**config.mk**
```make
export PLATFORM = asap7
export DESIGN_NAME = pe_op_sequencer
export DESIGN_NICKNAME = d
export VERILOG_FILES = /design/src/rtl/pe_op_sequencer.sv
export SDC_FILE = /design/constraint.sdc
export NUM_CORES = 1
export LEC_CHECK = 0
export BUFFER_PORTS_ARGS = -buffer_cell BUFx4_ASAP7_75t_R
export CAP_MARGIN = 30
export CORE_UTILIZATION = 55
export CORNER = BC
export DETAILED_ROUTE_END_ITERATION = 8
export PLACE_DENSITY = 0.91
export RECOVER_POWER = 25
export SYNTH_ARGS = -nofsm -noshare
export SYNTH_HDL_FRONTEND = slang
export SYNTH_SLANG_ARGS = --single-unit
```
**constraint.sdc**
```tcl
# times in ps, capacitances in fF
create_clock -name clk -period 490 [get_ports clk]
set_clock_uncertainty 5 [all_clocks]
set_input_delay 49 -clock clk [delete_from_list [all_inputs] [get_ports clk]]
set_output_delay 49 -clock clk [all_outputs]
set_load 5 [all_outputs]
```
**src/rtl/pe_op_sequencer.sv**
```systemverilog
// pe_op_sequencer: drives one PE through weight-stationary or output-stationary
// passes of K operands and collects its results into a small valid/ready FIFO.
module pe_op_sequencer #(
  parameter int ACT_WIDTH    = 8,
  parameter int WGT_WIDTH    = 8,
  parameter int PE_OUT_WIDTH = 32,
  parameter int LEN_WIDTH    = 8,
  parameter int RES_DEPTH    = 4
) (
  input  logic                    clk,
  input  logic                    reset_n,
  // command
  input  logic                    cmd_valid,
  output logic                    cmd_ready,
  input  logic                    cmd_mode,
  input  logic [LEN_WIDTH-1:0]    cmd_len,
  input  logic [WGT_WIDTH-1:0]    cmd_wgt,
  // operand stream
  input  logic                    op_valid,
  output logic                    op_ready,
  input  logic [ACT_WIDTH-1:0]    op_act,
  input  logic [WGT_WIDTH-1:0]    op_wgt,
  input  logic [PE_OUT_WIDTH-1:0] op_psum,
  // PE side
  output logic [2:0]              pe_op,
  output logic [ACT_WIDTH-1:0]    pe_act,
  output logic [WGT_WIDTH-1:0]    pe_wgt,
  output logic [PE_OUT_WIDTH-1:0] pe_psum,
  output logic                    pe_acc_clr,
  input  logic [PE_OUT_WIDTH-1:0] pe_result,
  // results
  output logic                    res_valid,
  input  logic                    res_ready,
  output logic [PE_OUT_WIDTH-1:0] res_data,
  output logic                    res_last
);

  localparam int AW = $clog2(RES_DEPTH);
  localparam int CW = AW + 1;

  localparam logic [2:0] W_FLOW   = 3'b000;
  localparam logic [2:0] W_LOAD   = 3'b001;
  localparam logic [2:0] OS_FLOW  = 3'b100;
  localparam logic [2:0] OS_DRAIN = 3'b110;

  typedef enum logic [2:0] {IDLE, WLOAD, WFLOW, OCLR, OACC, ODRAIN} state_t;

  typedef struct packed {
    logic [LEN_WIDTH-1:0] len;
    logic [WGT_WIDTH-1:0] wgt;
  } cmd_t;

  typedef struct packed {
    logic [PE_OUT_WIDTH-1:0] data;
    logic                    last;
  } res_t;

  state_t               state;
  cmd_t                 cmd_q;
  logic [LEN_WIDTH-1:0] fire_cnt;
  logic                 infl_vld, infl_last;

  res_t                 fifo_mem [RES_DEPTH];
  logic [AW-1:0]        wr_ptr, rd_ptr;
  logic [CW-1:0]        fifo_cnt;

  logic fire, last_fire, fifo_full, fifo_empty, pop, push, drain_push, ws_room;
  res_t push_ent, head;

  assign fire       = op_valid && op_ready;
  assign last_fire  = fire && (fire_cnt == cmd_q.len - LEN_WIDTH'(1));
  assign fifo_full  = (fifo_cnt == CW'(RES_DEPTH));
  assign fifo_empty = (fifo_cnt == '0);
  assign pop        = res_valid && res_ready;
  // a full FIFO can still take the drain result if the head leaves this cycle
  assign drain_push = (state == ODRAIN) && (!fifo_full || pop);
  assign push       = infl_vld || drain_push;
  // reserve a slot for the result already in the PE so a WS capture never overflows
  assign ws_room    = (fifo_cnt + CW'(infl_vld)) < CW'(RES_DEPTH);

  assign push_ent.data = pe_result;
  assign push_ent.last = infl_vld ? infl_last : 1'b1;

  assign cmd_ready  = reset_n && (state == IDLE);

  assign head       = fifo_mem[rd_ptr];
  assign res_valid  = !fifo_empty;
  assign res_data   = res_valid ? head.data : '0;
  assign res_last   = res_valid ? head.last : 1'b0;

  // PE drive and operand ready, decoded from state and the operand handshake
  always_comb begin
    pe_op      = W_FLOW;
    pe_act     = '0;
    pe_wgt     = '0;
    pe_psum    = '0;
    pe_acc_clr = 1'b0;
    op_ready   = 1'b0;
    case (state)
      WLOAD: begin
        pe_op  = W_LOAD;
        pe_wgt = cmd_q.wgt;
      end
      WFLOW: begin
        op_ready = ws_room;
        if (op_valid && ws_room) begin
          pe_act  = op_act;
          pe_psum = op_psum;
        end
      end
      OCLR: begin
        pe_op      = OS_FLOW;
        pe_acc_clr = 1'b1;
      end
      OACC: begin
        pe_op    = OS_FLOW;
        op_ready = 1'b1;
        if (op_valid) begin
          pe_act = op_act;
          pe_wgt = op_wgt;
        end
      end
      ODRAIN: pe_op = OS_DRAIN;
      default: ;
    endcase
  end

  // pass sequencing: command latch, operand count, state transitions
  always_ff @(posedge clk or negedge reset_n) begin
    if (!reset_n) begin
      state    <= IDLE;
      cmd_q    <= '0;
      fire_cnt <= '0;
    end else begin
      case (state)
        IDLE: begin
          // zero-length commands are accepted and dropped without leaving IDLE
          if (cmd_valid && cmd_len != '0) begin
            cmd_q.len <= cmd_len;
            cmd_q.wgt <= cmd_wgt;
            fire_cnt  <= '0;
            state     <= cmd_mode ? OCLR : WLOAD;
          end
        end
        WLOAD: state <= WFLOW;
        WFLOW: begin
          if (fire) fire_cnt <= fire_cnt + LEN_WIDTH'(1);
          if (last_fire) state <= IDLE;
        end
        OCLR: state <= OACC;
        OACC: begin
          if (fire) fire_cnt <= fire_cnt + LEN_WIDTH'(1);
          if (last_fire) state <= ODRAIN;
        end
        ODRAIN: if (drain_push) state <= IDLE;
        default: state <= IDLE;
      endcase
    end
  end

  // WS result appears on pe_result one cycle after its operand fires
  always_ff @(posedge clk or negedge reset_n) begin
    if (!reset_n) begin
      infl_vld  <= 1'b0;
      infl_last <= 1'b0;
    end else begin
      infl_vld  <= (state == WFLOW) && fire;
      infl_last <= (state == WFLOW) && last_fire;
    end
  end

  // FIFO pointers and occupancy; reset flushes everything
  always_ff @(posedge clk or negedge reset_n) begin
    if (!reset_n) begin
      wr_ptr   <= '0;
      rd_ptr   <= '0;
      fifo_cnt <= '0;
    end else begin
      if (push) wr_ptr <= wr_ptr + AW'(1);
      if (pop)  rd_ptr <= rd_ptr + AW'(1);
      case ({push, pop})
        2'b10:   fifo_cnt <= fifo_cnt + CW'(1);
        2'b01:   fifo_cnt <= fifo_cnt - CW'(1);
        default: ;
      endcase
    end
  end

  // FIFO storage; outputs are masked while empty so no reset is needed here
  always_ff @(posedge clk) begin
    if (push) fifo_mem[wr_ptr] <= push_ent;
  end

endmodule

```
==> results of run 1 <==
sequential cells by signal (all words and copies together) (netlist names):
register	flops
fifo_mem	132
cmd_q	16
fire_cnt	8
fifo_cnt	3
state	3
rd_ptr	2
wr_ptr	2
infl_last	1
infl_vld	1
layout make-up:
cell class | count | area share
clock buffers | 23 | 0.03305
clock inverters | 9 | 0.006610
inverters | 97 | 0.02826
multi-input cells | 632 | 0.4025
flip-flops and latches | 168 | 0.3426
well taps | 110 | 0.02107
tie cells | 36 | 0.01035
repair buffers | 238 | 0.1556
cell families (layout without fill, tap and decap cells):
family          Yosys count  count (layout)  synth area share
buf+inv                 167             367           0.08642
compound gates          282             282            0.2306
xor+xnor                 23              23           0.02971
flops                   168             168            0.4199
simple gates            327             327            0.2331
other cells               1              36         0.0003522
routing by layer:
metal | up-vias | wire length (um) | part of all wire | track usage
M1 | 3588 | - | - | -
M2 | 4585 | 851 | 0.36 | 0.2170
M3 | 556 | 1164 | 0.49 | 0.2011
M4 | 145 | 253 | 0.11 | 0.03671
M5 | 2 | 115 | 0.048 | 0.03505
M6 | 0 | 0 | 0 | 0
M7 | - | 0 | 0 | 0
synthesized netlist by cell type:
cell and count:
AO21x1 123, OA31x2 1, AOI21x1 2, XOR2x2 8, AND5x1 2, OR3x1 6, AO22x1 8, OA22x2 1
AO21x2 29, BUFx12f 1, BUFx3 13, AO211x2 1, XNOR2x2 15, AO221x1 1, OAI21x1 3, AND2x2 69
INVx1 96, AND4x1 6, OR2x2 5, OR4x1 7, DFFHQNx1 132, NAND3x1 1, TIEHIx1 1, AND3x2 1
AO32x1 1, BUFx2 43, OA21x2 44, NOR2x1 123, BUFx6f 13, DFFASRHQNx1 36, INVx5 1, NAND2x1 79
AND3x1 28, OA211x2 68
placed cells by master (no fill, tap or decap), drive strengths merged, types with 2 or more instances in the layout:
cell	instances
OA21	44
AO21	152
OAI21	3
TIEHI	36
AND5	2
INV	105
NOR2	123
DFFASRHQN	36
AND3	29
OA211	68
NAND2	79
AO22	8
DFFHQN	132
OR2	5
XOR2	8
XNOR2	15
BUF	261
AOI21	2
AND4	6
OR3	6
AND2	69
OR4	7
worst register-to-register path: stages (launching register included):
cell and delay, ps:
DFFASRHQNx1 67, INVx5 11, OR3x1 29, OAI21x1 20, AND3x1 95, BUFx16f 42, NOR2x1 21, AO21x1 18
power breakdown:
group,switching (mW),internal (mW)
Sequential,0.217,0.958
Clock,0.209,0.303
Combinational,0.825,0.979
path summary, 6_finish.rpt:
check                                       endpoint  slack [ps]  cells past startpoint                      start
max                                      pe_psum[18]         100                      5       state[1]$_DFFE_PN0P_
min                        fifo_mem[3][27]$_DFFE_PP_           2                      2              pe_result[26]
max reg2reg                fifo_mem[3][14]$_DFFE_PP_         179                      7       state[1]$_DFFE_PN0P_
min reg2reg                fifo_mem[1][19]$_DFFE_PP_          41                      2  fifo_mem[1][19]$_DFFE_PP_
max in group asynchronous      wr_ptr[0]$_DFFE_PN0P_         423                      3                    reset_n
min in group asynchronous      cmd_q[11]$_DFFE_PN0P_          23                      3                    reset_n
==> flow_metrics.tcl, run 1 <==
set metrics [dict create \
    ys_seq_area_frac 0.4199 \
    io_buffers 189 \
    vias 8876 \
    routedWlPerCell_um 1.817 \
    syn_area_per_cell_um2 0.1283 \
    cp.arrival_ps 336 \
    status "completed" \
    critPathLaunchType "flip-flop" \
    cts_tree "built" \
    place_congestion 0.5900 \
    post_cts_resize_count 0 \
    grt_pass1_wl_um 3791 \
    ys.warnings.count 1 \
    hold-worst-slack_ps 2.343 \
    rows 55 \
    root_buffer "BUFx4" \
    detail-route-antenna-nets 0 \
    hold_class "input port to flip-flop" \
    regArea_um2 52.14 \
    postPlaceCellArea_um2 142.9 \
    synth_area_leaders "DFFHQNx1, DFFASRHQNx1, AO21x1" \
    ios 190 \
    via_per_inst 6.760 \
    grt_pass1_vias 8228 \
    drtIter0Drc 165 \
    p_per_area_nw_per_um2 22940 \
    total_leakage_power_nw 93.27 \
    synth_top_area_share 0.3100 \
    holdBufCountCts 19 \
    dieHeight_um 17.03 \
    ctsHtreeMaxLevel 4 \
    fmax_ghz 2.564 \
    rsz0062_at_grt "false" \
    cts.path.max_buffers 2 \
    cpMostUsedCell "AND2x2" \
    cts_buffers 17 \
    hold_violations 0 \
    postCtsSetupBuffers 0 \
    post-dp-hpwl_um 1643 \
    final_nets 1292 \
    drc 0 \
    dpl.cell_count 1238 \
    clk_pin_slew_worst_paths_ps 13 \
    clock_latency_ps 63 \
    die_w_um 17.03 \
    postLayoutCellArea_um2 152.2 \
    setup_ws_ps 100.0 \
    tns_ps 0 \
    finalCoreUtilization 0.6852 \
    fillers 1047 \
    final-setup-viol-count 0 \
    final_layout_size_suffix_gt1_frac 0.4264 \
    total_power_mw 3.491 \
    cp_max_fo 33 \
    synth_cell_types 34 \
    path_cells "AND2x2, AO221x1, AND3x1, AND2x2, BUFx4" \
    yosysTopAreaCell "DFFHQNx1" \
    synthCells 968 \
    multi_input_area_um2 61.27 \
    critPathMaxStageDelay_ps 81 \
    grt_max_degree 63 \
    drv_slew 0 \
    worstSetupPathType "flip-flop to output port" \
    min_period_over_period 0.7958 \
    grt_overflow 0 \
    antenna_cells 0 \
    crit_buf_inv 1 \
    worst_pin_slew_ps 188.8 \
    pre_cts_slack_ps 167.1 \
    die_area_um2 289.9 \
    critical_path.top_delay_family "simple AND/OR/NAND/NOR gates" \
    ys_seq_elements 168 \
    critPathCaptureType "output port" \
    worstPathRequired_ps 436 \
    stdcell_count 1313 \
    wirelength_um 2386 \
    fin_crit_ps 390.0 \
    cap_violations 0 \
    slew_headroom 0.4100 \
    core_um2 222.1 \
    firstDrtPassIters 3 \
    start_util 0.5590 \
    area_growth_syn_to_layout_pct 22.57 \
    ir_drop_mv 8.348 \
    grtUsageTotal 0.09988 \
    slowest_stage "AND3x1" \
    cts_sinks 168 \
    synth_area_um2 124.2 \
]
Power figures use the tool's default switching activity.
==> run 2: changes to the inputs <==
==> constraint.sdc (replaced) <==
# times in ps, capacitances in fF
create_clock -name clk -period 360 [get_ports clk]
set_clock_uncertainty 5 [all_clocks]
set_input_delay 36 -clock clk [delete_from_list [all_inputs] [get_ports clk]]
set_output_delay 36 -clock clk [all_outputs]
set_load 5 [all_outputs]
==> run 2 against run 1 <==
Net effect:
- non-clock buffer count is 69 higher
- via count grew 5.3%
- worst setup slack lost 84 ps
- die area is the same
- sequential power grew 35%
- utilization rose by 1.8 points
- routed wire length up 6.3%
- register-to-register slack worse by 110 ps
- worst hold slack got worse by 0.52 ps
- critical endpoint is now pe_psum[4]
- largest power group unchanged
==> flow_metrics.tcl, run 2 (synthesis gave the netlist of run 1 again) <==
set metrics [dict create \
    status "completed" \
    netSwitchingPower_mw 1.722 \
    m3WireLength_um 1256 \
    path_cells "INVx1, AO221x2, AND3x1, BUFx3, AND2x2, BUFx4" \
    via_per_inst 6.766 \
    start_util 0.5590 \
    critical_path_depth 6 \
    final_nets 1361 \
    p_int_mw 3.012 \
    cp-startpoint "state[2]$_DFFE_PN0P_" \
    grt_use_m3 0.2126 \
    die_w_um 17.03 \
    cp.arrival_ps 303 \
    cp_max_fo 25 \
    slowest_stage "DFFASRHQNx1" \
    detail-route-antenna-nets 0 \
    rows 55 \
    hold_class "input port to flip-flop" \
    fin_crit_ps 343.8 \
    largest_register_ffs 132 \
    core_um2 222.1 \
    clock_latency_ps 65 \
    reg2reg_slack_ps 67 \
    dieHeight_um 17.03 \
    p_per_area_nw_per_um2 30300 \
    drv_slew 0 \
    crit_buf_inv 3 \
    cap_violations 0 \
    die_area_um2 289.9 \
    min_to "fifo_mem[0][14]$_DFFE_PP_" \
    worstPathRequired_ps 319 \
    multi_input_area_um2 61.27 \
    root_buffer "BUFx4" \
    min_period_over_period 0.9550 \
    tns_ps 0 \
    finalCoreUtilization 0.7034 \
    ios 190 \
    wl_m2_um 891 \
    r2r_start "state[1]$_DFFE_PN0P_" \
    final-setup-viol-count 0 \
    critical_path.top_delay_family "buffers and inverters" \
    fmax_ghz 2.909 \
    area_growth_syn_to_layout_pct 25.82 \
    fillers 1018 \
    drtIter0Drc 228 \
    layout_commonest_cell "BUFx4" \
    r2r_end "fifo_mem[0][5]$_DFFE_PP_" \
    cts_tree "built" \
    seqPwrFrac 0.333 \
    critPathMaxStageDelay_ps 59 \
    grtUsageTotal 0.1058 \
    firstDrtPassIters 4 \
    rr_worst_depth 7 \
    grt_max_degree 109 \
    io_buffers 189 \
    cts_buffers 17 \
    slew_headroom 0.4202 \
    wl_m4_um 260 \
    grt_pass1_vias 8486 \
    antenna_cells 0 \
    grt.busiest_layer "M2" \
    post-dp-hpwl_um 1655 \
    grt.m4_usage 0.03315 \
    ir_drop_mv 13.15 \
    swShare 0.3637 \
    grt_overflow 0 \
    critPathLaunchType "flip-flop" \
    vias 9350 \
    wirelength_um 2536 \
    rsz0062_at_grt "false" \
    total_leakage_power_nw 95.59 \
    worst_pin_slew_ps 185.6 \
    p_comb_frac 0.531 \
    clkPwrFrac 0.136 \
    top_regs "fifo_mem: 132 flops, cmd_q: 16 flops, fire_cnt: 8 flops" \
    cts_sinks 168 \
    grt_pass1_wl_um 3993 \
    drc 0 \
    final_layout_size_suffix_gt1_frac 0.4575 \
    cts.path.max_buffers 2 \
    final_cell_mix "BUFx4, DFFHQNx1, NOR2x1, AO21x1, BUFx2" \
    regArea_um2 52.14 \
    hold-worst-slack_ps 1.823 \
    critPathCaptureType "output port" \
    place_congestion 0.5870 \
    clk_pin_slew_worst_paths_ps 13 \
    ctsHtreeMaxLevel 4 \
    worstHoldPathCells 3 \
    grtUsagem2 0.2348 \
    worstSetupPathType "flip-flop to output port" \
    hp-start "pe_result[13]" \
    routedWlPerCell_um 1.835 \
    regMostFlops "fifo_mem" \
    hold_violations 0 \
]
[run 2: worst max path at each step]
| stage | slack [ps] | to |
|---|---|---|
| finish | 16 | pe_psum[4] |
| global route | 6 | pe_psum[9] |
| CTS | 1 | pe_psum[29] |
| detailed placement | 70 | pe_psum[13] |
| global placement | 75 | pe_psum[7] |
| floorplan | 120 | pe_psum[10] |
[run 2: power by group through the flow]
| stage | sequential (mW) | clock (mW) | combinational [mW] |
|---|---|---|---|
| floorplan | 1.56 | 0 | 2.04 |
| global placement | 1.60 | 0 | 2.43 |
| detailed placement | 1.60 | 0 | 2.45 |
| CTS | 1.58 | 0.649 | 2.48 |
| global route | 1.60 | 0.670 | 2.61 |
| finish | 1.58 | 0.646 | 2.51 |
[run 2: tightest hold or removal path, stage by stage]
cell	delay (ps)
BUFx2	11
BUFx4	19
AO21x1	15
[run 2: layout make-up]
class	count	share of cell area
tap	110	0.02053
timing repair buffer	307	0.1820
inverter	97	0.02753
tie	36	0.01008
clock buffer	21	0.02734
clock inverter	11	0.006719
sequential	168	0.3337
multi-input combinational	632	0.3921
[run 2: what timing repair did]
item | in CTS | in global routing
setup buffers | 0 | 6
gates resized for setup | 0 | 1
hold buffers | 86 | 14
endpoints found under the hold margin | 161 | 30
setup endpoints to repair | 0 | 25
[run 2: layer usage]
metal | up-vias | share of wire
M7 | - | 0
M6 | 2 | 0
M5 | 2 | 0.050
M4 | 157 | 0.10
M3 | 590 | 0.50
M2 | 4873 | 0.35
M1 | 3726 | -
[run 2: per-stage QoR]
stage | area (um^2) | total power, mW | worst slack, ps | cells
global route | 156.2 | 4.877 | 5.796 | 1382
detailed placement | 143.1 | 4.057 | 69.57 | 1244
CTS | 154.7 | 4.715 | 1.270 | 1362
global placement | 143.1 | 4.028 | 74.77 | 1244
floorplan | 125.7 | 3.595 | 120.1 | 1003
finish | 156.2 | 4.733 | 16.20 | 1382
==> run 3: changes to the inputs <==
--- a/config.mk
+++ b/config.mk
@@ -10,7 +10,7 @@
 export CORE_UTILIZATION = 55
 export CORNER = BC
 export DETAILED_ROUTE_END_ITERATION = 8
-export PLACE_DENSITY = 0.91
+export PLACE_DENSITY = 0.88
 export RECOVER_POWER = 25
 export SYNTH_ARGS = -nofsm -noshare
 export SYNTH_HDL_FRONTEND = slang
==> run 3 against run 2 <==
Net effect:
- routed wire length up 0.28%
- power grew 0.80%
- register-to-register slack is essentially flat
- critical path depth unchanged
- utilization is 0.17 points lower
- via count shrank 1.8%
- critical path type unchanged
- combinational power is essentially flat
==> flow_metrics.tcl, run 3 (synthesis gave the netlist of run 1 again) <==
set metrics [dict create \
    slowest_stage "DFFASRHQNx1" \
    cp_max_fo 32 \
    die_area_um2 289.9 \
    total_power_mw 4.771 \
    postPlaceCellArea_um2 143.1 \
    grt_pass1_vias 8786 \
    total_leakage_power_nw 95.33 \
    io_buffers 189 \
    dieHeight_um 17.03 \
    regMostFlops "fifo_mem" \
    hold-worst-slack_ps 2.311 \
    slew_headroom 0.3803 \
    crit_buf_inv 2 \
    cts.path.max_buffers 2 \
    start_util 0.5590 \
    cp.arrival_ps 306 \
    status "completed" \
    critical_path.top_delay_family "simple AND/OR/NAND/NOR gates" \
    setup_ws_ps 12.67 \
    grtUsageTotal 0.1080 \
    post_cts_resize_count 0 \
    area_growth_syn_to_layout_pct 25.51 \
    worstPathRequired_ps 319 \
    p_per_area_nw_per_um2 30610 \
    clk_pin_slew_worst_paths_ps 14 \
    worstSetupPathType "flip-flop to output port" \
    antenna_cells 0 \
    final-setup-viol-count 0 \
    top_regs "fifo_mem: 132 flops, cmd_q: 16 flops, fire_cnt: 8 flops" \
    drc 0 \
    core_um2 222.1 \
    fin_crit_ps 347.3 \
    layout_commonest_cell "BUFx4" \
    firstDrtPassIters 4 \
    routedWlPerCell_um 1.853 \
    cpMostUsedCell "AND2x2" \
    root_buffer "BUFx4" \
    drv_slew 0 \
    ir_drop_mv 9.912 \
    cts_sinks 168 \
    cap_violations 0 \
    hold_violations 0 \
    dpl.cell_count 1243 \
    fillers 1074 \
    postLayoutCellArea_um2 155.9 \
    stdcell_count 1372 \
    detail-route-antenna-nets 0 \
    cts_tree "built" \
    post-dp-hpwl_um 1660 \
    critPathLaunchType "flip-flop" \
    worst_pin_slew_ps 198.3 \
    drtIter0Drc 207 \
    min_period_over_period 0.9648 \
    critPathMaxStageDelay_ps 68 \
    path_cells "AND2x2, AO221x1, AND3x1, BUFx3, AND2x2, BUFx4" \
    rsz0062_at_grt "false" \
    tns_ps 0 \
    ios 190 \
    critPathCaptureType "output port" \
    final_nets 1351 \
    fmax_ghz 2.879 \
    die_w_um 17.03 \
    final_layout_size_suffix_gt1_frac 0.4548 \
    finalCoreUtilization 0.7017 \
    cts_buffers 17 \
    ctsHtreeMaxLevel 4 \
    vias 9180 \
    grt_overflow 0 \
    largest_register_ffs 132 \
    wirelength_um 2543 \
    pre_cts_slack_ps 81.29 \
    clock_latency_ps 64 \
    final_cell_mix "BUFx4, DFFHQNx1, NOR2x1, AO21x1, BUFx2" \
    rows 55 \
    hold_class "input port to flip-flop" \
    grt_max_degree 112 \
    place_congestion 0.5871 \
    via_per_inst 6.691 \
    grt_pass1_wl_um 4101 \
]
-- run 3: worst paths after layout --
path	start	endpoint	slack, ps	cells after the start
min reg2reg	fifo_mem[1][0]$_DFFE_PP_	fifo_mem[1][0]$_DFFE_PP_	41	2
max	state[1]$_DFFE_PN0P_	pe_psum[24]	13	6
min	pe_result[17]	fifo_mem[2][18]$_DFFE_PP_	2	3
max reg2reg	state[1]$_DFFE_PN0P_	fifo_mem[0][24]$_DFFE_PP_	68	7
min in group asynchronous	reset_n	cmd_q[11]$_DFFE_PN0P_	13	3
max in group asynchronous	reset_n	wr_ptr[1]$_DFFE_PN0P_	302	3
-- run 3: worst register-to-register path: stages (launching register included) --
cell and delay (ps):
DFFASRHQNx1 68, INVx5 12, OR3x1 29, OAI21x1 20
AND3x2 52, BUFx6f 31, NOR2x1 54, AO21x1 18
-- run 3: per-layer routing --
metal | share of wire | up-vias | track usage | routed length, um
M2 | 0.36 | 4764 | 0.2388 | 910
M6 | 0 | 0 | 0 | 0
M1 | - | 3706 | - | -
M7 | 0 | - | 0 | 0
M5 | 0.050 | 0 | 0.03774 | 127
M4 | 0.10 | 148 | 0.03123 | 258
M3 | 0.49 | 562 | 0.2208 | 1247
-- run 3: final cells by class --
class	instances	area, um^2	share of cell area
multi-input combinational	632	61.29	0.3933
clock inverter	7	0.5978	0.003835
tie	36	1.575	0.01010
inverter	97	4.301	0.02760
tap	110	3.208	0.02058
timing repair buffer	297	27.54	0.1767
sequential	168	52.14	0.3345
clock buffer	25	5.205	0.03340
-- run 3: repair_timing --
action | CTS | global route
endpoints found under the hold margin | 149 | 29
setup buffers | 0 | 0
hold buffers | 83 | 14
-- run 3: where the power goes --
| part | total (mW) | switching, mW | internal (mW) | leakage [nW] |
|---|---|---|---|---|
| Sequential | 1.58 | 0.281 | 1.30 | 24.2 |
| Clock | 0.694 | 0.277 | 0.417 | 5.42 |
| Combinational | 2.49 | 1.15 | 1.35 | 65.7 |
